## src/rtl/adas_brake_controller.sv

```systemverilog
// ADAS automatic emergency braking controller.
// Confirms an obstacle (camera AND radar) for CONFIRM_CYCLES consecutive
// edges before braking, holds braking HOLD_CYCLES after the obstacle clears,
// and drops to FAULT on any ADAS error. The driver pedal always reaches the
// actuator combinationally, independent of the FSM.
// Build option: define ADAS_FAULT_LATCH_EN to make FAULT sticky until reset.
module adas_brake_controller #(
  parameter int CONFIRM_CYCLES = 4,  // legal 2..255
  parameter int HOLD_CYCLES    = 8   // legal 1..255
) (
  input  logic       clock,
  input  logic       reset,
  input  logic       driver_break,
  input  logic       camera,
  input  logic       radar,
  input  logic       adas_error,
  output logic       vehicle_break,
  output logic       auto_break,
  output logic       fault,
  output logic [2:0] state
);

  typedef enum logic [2:0] {
    IDLE    = 3'd0,
    CONFIRM = 3'd1,
    BRAKE   = 3'd2,
    HOLD    = 3'd3,
    FAULT   = 3'd4
  } state_t;

  // Counter compare points; both fit in 8 bits for every legal parameter,
  // so the counter reaches its exit value before it could ever wrap.
  localparam logic [7:0] CONFIRM_LAST = 8'(CONFIRM_CYCLES - 1);
  localparam logic [7:0] HOLD_LAST    = 8'(HOLD_CYCLES);

  state_t     state_q;
  logic [7:0] count_q;
  logic       obstacle;

  assign obstacle = camera & radar;

  // FSM: state, counter and the registered status flags move together so
  // auto_break/fault always reflect the state register exactly.
  // NOTE: every sequential assignment is non-blocking so all registers in
  // this block update from the same pre-edge values.
  always_ff @(posedge clock or posedge reset) begin
    if (reset) begin
      state_q    <= IDLE;
      count_q    <= 8'd0;
      auto_break <= 1'b0;
      fault      <= 1'b0;
    end else if (adas_error) begin
      // Error outranks every other transition and always clears the counter.
      state_q    <= FAULT;
      count_q    <= 8'd0;
      auto_break <= 1'b0;
      fault      <= 1'b1;
    end else begin
      case (state_q)
        IDLE: begin
          if (obstacle) begin
            state_q <= CONFIRM;
            count_q <= 8'd1;
          end
        end
        CONFIRM: begin
          if (!obstacle) begin
            state_q <= IDLE;
            count_q <= 8'd0;
          end else if (count_q == CONFIRM_LAST) begin
            state_q    <= BRAKE;
            count_q    <= 8'd0;
            auto_break <= 1'b1;
          end else begin
            count_q <= count_q + 8'd1;
          end
        end
        BRAKE: begin
          if (!obstacle) begin
            state_q <= HOLD;
            count_q <= 8'd1;
          end
        end
        HOLD: begin
          if (obstacle) begin
            // Obstacle back during hold: resume braking without reconfirming.
            state_q <= BRAKE;
            count_q <= 8'd0;
          end else if (count_q == HOLD_LAST) begin
            state_q    <= IDLE;
            count_q    <= 8'd0;
            auto_break <= 1'b0;
          end else begin
            count_q <= count_q + 8'd1;
          end
        end
        FAULT: begin
`ifdef ADAS_FAULT_LATCH_EN
          // Sticky fault: only reset leaves this state.
          state_q <= FAULT;
`else
          // Error has cleared this edge: recover to IDLE.
          state_q <= IDLE;
          fault   <= 1'b0;
`endif
        end
        default: begin
          // Unused encodings 5..7 recover to IDLE.
          state_q    <= IDLE;
          count_q    <= 8'd0;
          auto_break <= 1'b0;
          fault      <= 1'b0;
        end
      endcase
    end
  end

  // Driver pedal has zero-latency authority in every state, even in reset.
  assign vehicle_break = driver_break | auto_break;

  assign state = state_q;

endmodule
```

## config.mk

```make
export PLATFORM = ihp-sg13g2
export DESIGN_NAME = adas_brake_controller
export DESIGN_NICKNAME = d
export VERILOG_FILES = /design/src/rtl/adas_brake_controller.sv
export SDC_FILE = /design/constraint.sdc
export NUM_CORES = 1
export LEC_CHECK = 0
export ABC_AREA = 1
export ABC_CLOCK_PERIOD_IN_PS = 1400
export BUFFER_PORTS_ARGS = -buffer_cell sg13g2_buf_2
export CAP_MARGIN = 40
export CELL_PAD_IN_SITES_DETAIL_PLACEMENT = 0
export CELL_PAD_IN_SITES_GLOBAL_PLACEMENT = 1
export CORE_AREA = 25 25 88 91
export DETAILED_ROUTE_END_ITERATION = 16
export DIE_AREA = 0 0 113 116
export PLACE_DENSITY = 0.73
export SETUP_SLACK_MARGIN = 0.4
export SYNTH_ARGS = -nofsm -noshare
export SYNTH_HDL_FRONTEND = slang
export SYNTH_SLANG_ARGS = --single-unit
```

## constraint.sdc

```tcl
create_clock -name clock -period 1.4 [get_ports clock]
set_input_delay 0 -clock clock [delete_from_list [all_inputs] [get_ports clock]]
set_output_delay 0 -clock clock [all_outputs]
set_load 0.01 [all_outputs]
```

==> results.tsv, run 1 <==
stage	metric	value	unit
run_status	outcome	finished, final reports clean	
worst_setup_path	r2r_end	count_q[7]	
timing	rsz0062_at_grt	yes	
timing	drv_fanout	0	
worst_setup_path	cp_cell_sequence	inv_4, nand2_2, nor2_2, nand2_2, a21oi_2, nand2b_2, nand2_2, nor2b_2	
synth	yosys_warnings	1	
drt	wl_metal4	84	um
grt	grt_pass1_wl	4690	um
timing	final-setup-viol-count	0	
timing	min_period_over_period	0.682	
hold_path	min_path_cells	2	
synth	ys_types	23	
layout	syn2layout_area_growth	25.9	%
layout	n_fill_cell	269	
floorplan	dieArea	0.0131	mm2
hold_path	min_path_type	in2reg	
floorplan	core_area	0.00401	mm2
place	io_buffers	11	
timing	slew_viol_final	0	
drt	drt-total-wl	3060	um
synth	synth_seq_cells	13	
grt	grt_overflow	0	
timing	period_needed	955	ps
job	maxCapViolCount	0	
synth	syn_avg_cell_area	12.6	um2
drt	drcViolationCount	0	
worst_setup_path	critical_path.endpoint_type	register	
grt	grt_start_max_net_pins	9	
drt	first_pass_iters	4	
timing	slew_headroom	0.902	
layout	final_common_cell	nand2_1	
power	ir_drop	3.71	mV
worst_setup_path	path_max_fanout	5	
grt	track_usage	0.0313	
worst_setup_path	r2r_slack	450	ps
place	gp_congestion	0.494	
drt	wl_metal2	1630	um
clock_tree	clkLatencyLatePin	180	ps
drt	vias	868	
clock_tree	clk_pin_slew	80	ps
timing	fmax	1050	MHz
timing	tightestPinTransition	246	ps
clock_tree	cts_root_buf	buf_2	
floorplan	rows	17	
synth	synthCells	122	
hold_path	whs_endpoint	fault	
worst_setup_path	startpoint_type	register	
floorplan	initial_core_util	0.383	
layout	layout-drive-gt1-share	0.363	
synth	synth_nets	128	
floorplan	die_w	113	um
power	leakagePower	133	nW
worst_setup_path	critPathMaxStageDelay	230	ps
grt	first_global_vias	834	
synth	yosysSeqAreaShare	0.414	
worst_setup_path	worstPathRequired	1480	ps
worst_setup_path	slowest_stage	dfrbpq_2	
worst_setup_path	arrival	1030	ps
timing	hold_viol_final	0	
drt	ant_nets	0	
layout	final_cells	157	
layout	final_nets	164	
drt	routed_via_density	5.53	
timing	timing.final.ws_setup	445	ps
grt	antenna_found_initial	0	
timing	fin_skew	1.03	ps
worst_setup_path	ff2ff_path_depth	8	
worst_setup_path	cpMostUsedCell	nand2_2	
power	p_per_area	383	mW/mm2
layout	diodes	0	
synth	syn-cell-area	0.00154	mm2
worst_setup_path	critical_path_class	reg2reg	
place	dp.cells	133	
clock_tree	cts_tree	built	
hold_path	min_from	adas_error	
floorplan	dieHeight	116	um
worst_setup_path	r2r_start	state[2]	
clock_tree	cts.sinks	13	
power	power	0.000741	W
drt	drt_iter0_drc	45	
timing	fin_setup_tns	0	ps
clock_tree	cts_buffer_depth	2	
drt	metal3_length	1350	um
floorplan	taps	0	
place	post-dp-hpwl	2210	um
clock_tree	cts_inserted_buffers	3	
drt	wl_per_cell	19.5	um
layout	layout_common_cells	nand2_1, buf_1, nor2_1	
place	dp_slack	229	ps
clock_tree	h-tree-depth	1	
floorplan	ios	12	
critical path: cells and delay by family (launching register included):
family / cells / cell delay, ps
simple gates: 6 / 450
compound gates: 1 / 120
flops: 1 / 230
buf+inv: 1 / 40
metrics by stage:
| step | cell area [um2] | hold slack [ps] | util |
|---|---|---|---|
| 2_1_floorplan | 1540 | 74.0 | - |
| 3_3_place_gp | 1630 | 145 | 0.407 |
| 3_5_place_dp | 1630 | 139 | 0.407 |
| 4_1_cts | 1750 | 22.8 | 0.436 |
| 5_1_grt | 1930 | 15.1 | 0.482 |
| 6_report | 1930 | 27.4 | 0.482 |
synth_stat cells:
cell type / instances / area share
a21o_1: 1 / 0.0083
a21oi_1: 6 / 0.035
a22oi_1: 1 / 0.0071
buf_1: 1 / 0.0047
buf_4: 1 / 0.0094
dfrbpq_1: 13 / 0.41
inv_1: 13 / 0.046
inv_4: 2 / 0.014
nand2_1: 29 / 0.14
nand2_2: 4 / 0.028
nand2b_1: 1 / 0.0059
nand2b_2: 1 / 0.0094
nand3_1: 13 / 0.077
nand3b_1: 1 / 0.0083
nand4_1: 1 / 0.0071
nor2_1: 22 / 0.10
nor2b_1: 2 / 0.012
nor2b_2: 2 / 0.017
nor3_1: 2 / 0.012
nor3_2: 1 / 0.011
o21ai_1: 3 / 0.018
or2_1: 1 / 0.0059
xnor2_1: 1 / 0.0094
how the worst max path moves through the flow:
stage / start / endpoint / slack [ps]
2_1_floorplan: state[1] / count_q[7] / 480
3_5_place_dp: state[0] / count_q[7] / 230
6_report: state[2] / count_q[7] / 450
4_1_cts: state[2] / count_q[7] / 410
5_1_grt: state[2] / count_q[6] / 370
3_3_place_gp: state[1] / count_q[7] / 330
cell type report:
type                            count  area [um2]  share of cell area
Sequential cell                    13         655               0.339
Inverter                           15         102              0.0525
Timing Repair Buffer               33         287               0.148
Clock inverter                      1        5.44             0.00281
Multi-Input combinational cell     92         858               0.444
Clock buffer                        3        27.2              0.0141
state kept, by name (all words and copies together) (netlist names):
name        flops
fault           1
count_q         8
state           3
auto_break      1
cell families after synthesis:
family / share of synthesized area
AOI/OAI and AO/OA: 0.0685
xor gates and xnor gates: 0.00945
buffers and inverters: 0.0744
DFF: 0.414
and+or+nand+nor: 0.433
where the power goes:
part / internal [W] / switching [W] / total [W]
clock: 0.0000456 / 0.0000859 / 0.000132
combinational: 0.0000406 / 0.0000499 / 0.0000906
sequential: 0.000510 / 0.00000872 / 0.000519
repair_timing:
item,4_1_cts,5_1_grt
cloned,0,0
hold buffers,1,0
endpoints found under the setup margin,8,11
setup buffers,4,15
gates resized for setup,9,26
endpoints found under the hold margin,1,0
pin swaps,2,6
metal layers:
layer	track usage	share of wire	vias to the layer above
Metal1	-	-	465
Metal2	0.0763	0.53	385
Metal3	0.0512	0.44	18
Metal4	0	0.027	0
Metal5	0	0	-
No activity file was read; power rests on OpenSTA's default activity.
==> run 2: changes to the inputs <==
--- a/config.mk
+++ b/config.mk
@@ -6,15 +6,15 @@
 export NUM_CORES = 1
 export LEC_CHECK = 0
 export ABC_AREA = 1
-export ABC_CLOCK_PERIOD_IN_PS = 1400
+export ABC_CLOCK_PERIOD_IN_PS = 800
 export BUFFER_PORTS_ARGS = -buffer_cell sg13g2_buf_2
 export CAP_MARGIN = 40
 export CELL_PAD_IN_SITES_DETAIL_PLACEMENT = 0
 export CELL_PAD_IN_SITES_GLOBAL_PLACEMENT = 1
-export CORE_AREA = 25 25 88 91
+export CORE_AREA = 25 25 89 92
 export DETAILED_ROUTE_END_ITERATION = 16
-export DIE_AREA = 0 0 113 116
-export PLACE_DENSITY = 0.73
+export DIE_AREA = 0 0 114 117
+export PLACE_DENSITY = 0.74
 export SETUP_SLACK_MARGIN = 0.4
 export SYNTH_ARGS = -nofsm -noshare
 export SYNTH_HDL_FRONTEND = slang
==> constraint.sdc (replaced) <==
create_clock -name clock -period 0.8 [get_ports clock]
set_input_delay 0 -clock clock [delete_from_list [all_inputs] [get_ports clock]]
set_output_delay 0 -clock clock [all_outputs]
set_load 0.01 [all_outputs]
==> run 2 against run 1 <==
  * The run now ends with negative setup slack unresolved
  * Fmax shrank 1.2%
  * Cell count grew 17%
  * Register-to-register slack lost 610 ps
  * Worst setup slack lost 610 ps
  * Core utilization grew 7.6 points
  * Cell area grew 18%
  * Largest cell class unchanged
  * Flip-flop and latch count is the same
  * Clock-buffer cell count is the same
==> results.tsv, run 2 (same netlist as run 1, synthesis figures left out) <==
stage	metric	value	unit	change
run_status	outcome	finished, violations left		
run_status	violations	negative setup slack		
layout	syn2layout_area_growth	48.1	%	
timing	period_needed	966	ps	+11.4 ps
clock_tree	h-tree-depth	1		unchanged
grt	track_usage	0.0385		+0.00720
drt	routed_via_density	5.14		-7.0%
floorplan	ios	12		unchanged
layout	final_nets	190		+16%
timing	slew_viol_final	0		unchanged
place	dp.cells	170		+28%
drt	wl_per_cell	18.9	um	-3.1%
floorplan	initial_core_util	0.377		-0.00581
floorplan	dieHeight	117	um	+0.86%
layout	largest_register	count_q		
power	p_per_area	590	mW/mm2	+54%
grt	first_global_vias	981		+18%
floorplan	die_w	114	um	+0.88%
layout	largest_reg_flops	8		unchanged
clock_tree	cts_inserted_buffers	3		unchanged
floorplan	dieArea	0.0133	mm2	+1.8%
worst_setup_path	worstPathRequired	860	ps	-620 ps
timing	hold_slack	47.8	ps	+20.4 ps
timing	rsz0062_at_grt	yes		
grt	grt_overflow	0		unchanged
power	leakagePower	124	nW	-7.0%
timing	slew_headroom	0.918		+0.0158
floorplan	rows	17		unchanged
power	ir_drop	7.14	mV	+92%
grt	grt_start_max_net_pins	8		-1
timing	fin_setup_tns	-1430	ps	-1430 ps
job	maxCapViolCount	0		unchanged
drt	drt_iter0_drc	43		-4.4%
clock_tree	cts_buffer_depth	2		unchanged
layout	layout-drive-gt1-share	0.410		+0.0468
place	post-dp-hpwl	2600	um	+18%
floorplan	taps	0		unchanged
timing	drv_fanout	0		unchanged
place	gp_congestion	0.494		-0.12%
worst_setup_path	startpoint_type	register		
worst_setup_path	critical_path_class	reg2reg		
clock_tree	clkLatencyLatePin	170	ps	about the same
clock_tree	cts_root_buf	buf_2		
clock_tree	cts.sinks	13		unchanged
timing	fin_skew	0.446	ps	-0.580 ps
hold_path	min_path_type	in2reg		
layout	final_cells	183		+17%
layout	diodes	0		unchanged
grt	antenna_found_initial	0		unchanged
worst_setup_path	path_max_fanout	4		-1
timing	tightestPinTransition	206	ps	-39.6 ps
timing	min_period_over_period	1.21		+0.526
layout	regArea	653	um2	-0.28%
grt	grt_pass1_wl	5690	um	+21%
layout	layout_common_cells	buf_1, nand2_2, nand2_1, buf_2, nand3_1		
drt	ant_nets	0		unchanged
place	io_buffers	11		unchanged
drt	first_pass_iters	4		unchanged
worst_setup_path	critical_path.endpoint_type	register		
place	place_area	0.00198	mm2	+21%
timing	hold_viol_final	0		unchanged
timing	timing.final.ws_setup	-166	ps	-611 ps
timing	final-setup-viol-count	11		+11
clock_tree	cts_tree	built		
drt	drcViolationCount	0		unchanged
layout	multi_input_area	907	um2	+5.7%
timing	fmax	1040	MHz	-1.2%
drt	vias	941		+8.4%
layout	final_area	0.00228	mm2	+18%
layout	n_fill_cell	252		-6.3%
drt	drt-total-wl	3460	um	+13%
layout	final_common_cell	buf_1		
worst_setup_path	arrival	1030	ps	about the same
clock_tree	clk_pin_slew	80	ps	about the same
floorplan	core_area	0.00407	mm2	+1.5%
[run 2: cell count changes in the layout (fill, tap and decap cells not counted), sizes merged]
cell and change:
dlygate4sd3 -1, buf +27
[run 2: where the power goes]
group	total, W	switching (W)	internal [W]
Clock	0.000221	0.000141	0.0000795
Sequential	0.000911	0.0000162	0.000895
Combinational	0.000211	0.000101	0.000109
[run 2: final timing paths]
path                       slack (ps)  cells after the start  startpoint    endpoint
setup / recovery                 -170                      7    state[2]    state[1]
setup reg to reg                 -170                      7    state[2]    state[1]
hold / removal                     50                      2  adas_error    state[2]
hold reg to reg                   350                      1       fault       fault
max in group asynchronous         520                      3       reset  count_q[3]
min in group asynchronous         250                      3       reset       fault
[run 2: cell type report]
class,instances,share of cell area
inverters,15,0.0447
flip-flops and latches,13,0.287
clock buffers,3,0.0120
repair buffers,59,0.255
clock inverters,1,0.00239
multi-input cells,92,0.399
[run 2: stage by stage]
stage / utilization / setup WS (ps) / total power, W
after floorplan: - / -89.0 / 0.00101
after global placement: 0.487 / -149 / 0.00109
after detailed placement: 0.487 / -151 / 0.00109
after CTS: 0.526 / -137 / 0.00133
after global routing: 0.559 / -252 / 0.00140
final: 0.559 / -166 / 0.00134
[run 2: metal layers]
layer   global-route usage  vias to the layer above  routed length, um
Metal1                   -                      518                  -
Metal2               0.105                      399               1980
Metal3              0.0519                       24               1340
Metal4             0.00244                        0                137
Metal5                   0                        -                  0
[run 2: worst max-delay path: stages (launching register included)]
cell      delay, ps
dfrbpq_2        230
buf_2            90
nor3_2           90
buf_1           110
inv_1            60
o21ai_1         120
nand3_1         110
nand2_1          50
[run 2: repair_timing]
item	4_1_cts	5_1_grt
setup buffers	7	2
pin swaps	6	8
endpoints found under the setup margin	18	18
hold buffers	0	0
resized for setup	13	25
==> run 3: changes to the inputs <==
--- a/config.mk
+++ b/config.mk
@@ -16,6 +16,7 @@
 export DIE_AREA = 0 0 114 117
 export PLACE_DENSITY = 0.74
 export SETUP_SLACK_MARGIN = 0.4
+export SKIP_LAST_GASP = 1
 export SYNTH_ARGS = -nofsm -noshare
 export SYNTH_HDL_FRONTEND = slang
 export SYNTH_SLANG_ARGS = --single-unit
==> run 3 against run 2 <==
  * The run still ends with negative setup slack unresolved
  * Non-clock buffer count is the same
  * Cell area down 0.88%
  * Clock power grew 4%
  * Cell count unchanged
  * Combinational power barely moved
  * Hold slack worse by 9.4 ps
  * Clock-buffer cell count did not move
  * Die area stayed put
  * Sequential share of layout area grew 0.25 points
  * Via count up 1.4%
  * Highest routed layer is now Metal5
==> results.tsv, run 3 (same netlist as run 1, synthesis figures left out) <==
stage	metric	value	unit	change
timing	drv_fanout	0		unchanged
clock_tree	cts_tree	built		
grt	grt_use_metal4	0.00244		unchanged
layout	final_common_cell	buf_1		
timing	timing.final.ws_setup	-183	ps	-17.1 ps
floorplan	taps	0		unchanged
place	post-dp-hpwl	2600	um	unchanged
place	dp.cells	170		unchanged
drt	vias	954		+1.4%
timing	rsz0062_at_grt	yes		
power	combPwrFrac	0.155		-0.002
timing	hold_slack	38.4	ps	-9.42 ps
clock_tree	cts_buffer_depth	2		unchanged
layout	n_fill_cell	249		-1.2%
layout	fin_util	0.554		-0.00490
grt	busiest_layer	Metal2		
power	p_sw_frac	0.198		+0.00489
layout	diodes	0		unchanged
power	seqPwrFrac	0.675		-0.004
grt	grt_start_max_net_pins	8		unchanged
grt	track_usage	0.0385		unchanged
layout	layout-drive-gt1-share	0.399		-0.0109
grt	first_global_vias	981		unchanged
grt	antenna_found_initial	0		unchanged
job	maxCapViolCount	0		unchanged
grt	grt_overflow	0		unchanged
timing	fmax	1020	MHz	-1.7%
drt	drt-total-wl	3430	um	-0.84%
grt	use_metal2	0.105		unchanged
worst_setup_path	path_max_fanout	4		unchanged
timing	slew_headroom	0.919		+0.00122
run_status	violations	negative setup slack		
worst_setup_path	critical_path.endpoint_type	register		
worst_setup_path	arrival	1060	ps	+30 ps
drt	drt_iter0_drc	31		-28%
timing	final-setup-viol-count	11		unchanged
clock_tree	cts.sinks	13		unchanged
worst_setup_path	startpoint_type	register		
timing	fin_skew	4.18	ps	+3.73 ps
floorplan	die_w	114	um	unchanged
power	clkPwrFrac	0.170		+0.005
floorplan	rows	17		unchanged
worst_setup_path	r2r_slack	-180	ps	-20 ps
hold_path	whs_endpoint	state[2]		
grt	use_metal3	0.0519		unchanged
power	ir_drop	7.17	mV	+0.48%
clock_tree	cts_inserted_buffers	3		unchanged
power	p_per_area	598	mW/mm2	+1.3%
floorplan	dieHeight	117	um	unchanged
timing	slew_viol_final	0		unchanged
clock_tree	ctsHoldBuffers	0		unchanged
drt	drcViolationCount	0		unchanged
place	io_buffers	11		unchanged
worst_setup_path	r2r_end	state[1]		
hold_path	min_path_type	in2reg		
timing	tightestPinTransition	203	ps	-3.07 ps
layout	syn2layout_area_growth	46.8	%	
layout	final_nets	190		unchanged
hold_path	min_from	adas_error		
worst_setup_path	worstPathRequired	870	ps	about the same
clock_tree	clkLatencyLatePin	180	ps	about the same
worst_setup_path	r2r_start	state[1]		
clock_tree	h-tree-depth	1		unchanged
layout	largest_reg_flops	8		unchanged
grt	grt_pass1_wl	5690	um	unchanged
worst_setup_path	critical_path_class	reg2reg		
timing	min_period_over_period	1.23		+0.0214
layout	final_cells	183		unchanged
floorplan	ios	12		unchanged
drt	routed_via_density	5.21		+1.4%
drt	wl_per_cell	18.7	um	-0.84%
power	leakagePower	125	nW	+0.93%
floorplan	initial_core_util	0.377		unchanged
layout	layout_common_cells	buf_1, nand2_2, nand2_1		
power	switchingPower	0.000267	W	+2.9%
floorplan	dieArea	0.0133	mm2	unchanged
hold_path	min_path_cells	2		unchanged
timing	hold_viol_final	0		unchanged
drt	ant_nets	0		unchanged
clock_tree	clk_pin_slew	90	ps	about the same
run_status	outcome	finished, violations left		
layout	multi_input_area	904	um2	-0.40%
power	intPower	0.00108	W	-0.20%
layout	regArea	653	um2	unchanged
clock_tree	cts_root_buf	buf_2		
drt	first_pass_iters	4		unchanged
layout	largest_register	count_q		
timing	period_needed	983	ps	+17.1 ps
worst_setup_path	ff2ff_path_depth	9		+2
floorplan	core_area	0.00407	mm2	unchanged
place	gp_congestion	0.494		unchanged
==> run 3: changes by cell type in the layout (fill, tap and decap cells not counted) <==
cell,delta
buf_8,-1
nand2_1,+1
nand2_2,-1
buf_1,+1
==> run 3: power groups by stage <==
stage / clock, W / sequential [W] / combinational (W)
after floorplan: 0 / 0.000928 / 0.0000832
after global placement: 0 / 0.000925 / 0.000164
after detailed placement: 0 / 0.000925 / 0.000165
after CTS: 0.000232 / 0.000905 / 0.000195
after global routing: 0.000254 / 0.000909 / 0.000231
final: 0.000229 / 0.000910 / 0.000209
==> run 3: area by class of cell <==
| type | count | area share |
|---|---|---|
| multi-input combinational | 92 | 0.401 |
| clock buffer | 3 | 0.0121 |
| timing repair buffer | 59 | 0.250 |
| inverter | 15 | 0.0451 |
| sequential | 13 | 0.290 |
| clock inverter | 1 | 0.00241 |
==> run 3: worst max path at each step <==
stage	cells after the start	start	end	slack, ps
global route	8	state[2]	count_q[2]	-260
finish	9	state[1]	state[1]	-180
floorplan	7	count_q[0]	count_q[7]	-90
CTS	7	state[0]	count_q[7]	-140
detailed placement	8	state[0]	state[1]	-150
global placement	8	state[0]	state[1]	-150
==> run 3: repair_timing <==
| action | 4_1_cts | 5_1_grt |
|---|---|---|
| setup buffers | 7 | 2 |
| gates resized for setup | 13 | 22 |
| setup endpoints to repair | 18 | 18 |
| pin swaps | 6 | 6 |
==> run 3: layer usage <==
layer,share of wire,wire length [um]
Metal2,0.56,1900
Metal3,0.39,1350
Metal4,0.048,165
Metal5,0.0020,7
==> run 3: stage by stage <==
stage	instance area (um2)	power (W)	setup TNS, ps	setup slack (ps)
after floorplan	1600	0.00101	-195	-89.0
after global routing	2260	0.00139	-2430	-256
after detailed placement	1980	0.00109	-1150	-151
after CTS	2140	0.00133	-1290	-137
final	2260	0.00135	-1560	-183
after global placement	1980	0.00109	-1110	-149
==> run 3: critical path, cell delays in order, from the launching register on <==
cell      delay, ps
dfrbpq_2        240
inv_4            40
buf_1            90
nand3_1         130
nor2_2           90
nand2_2          80
nand2_2          50
nand2_2          60
nand3_1          50
nand2_1          60
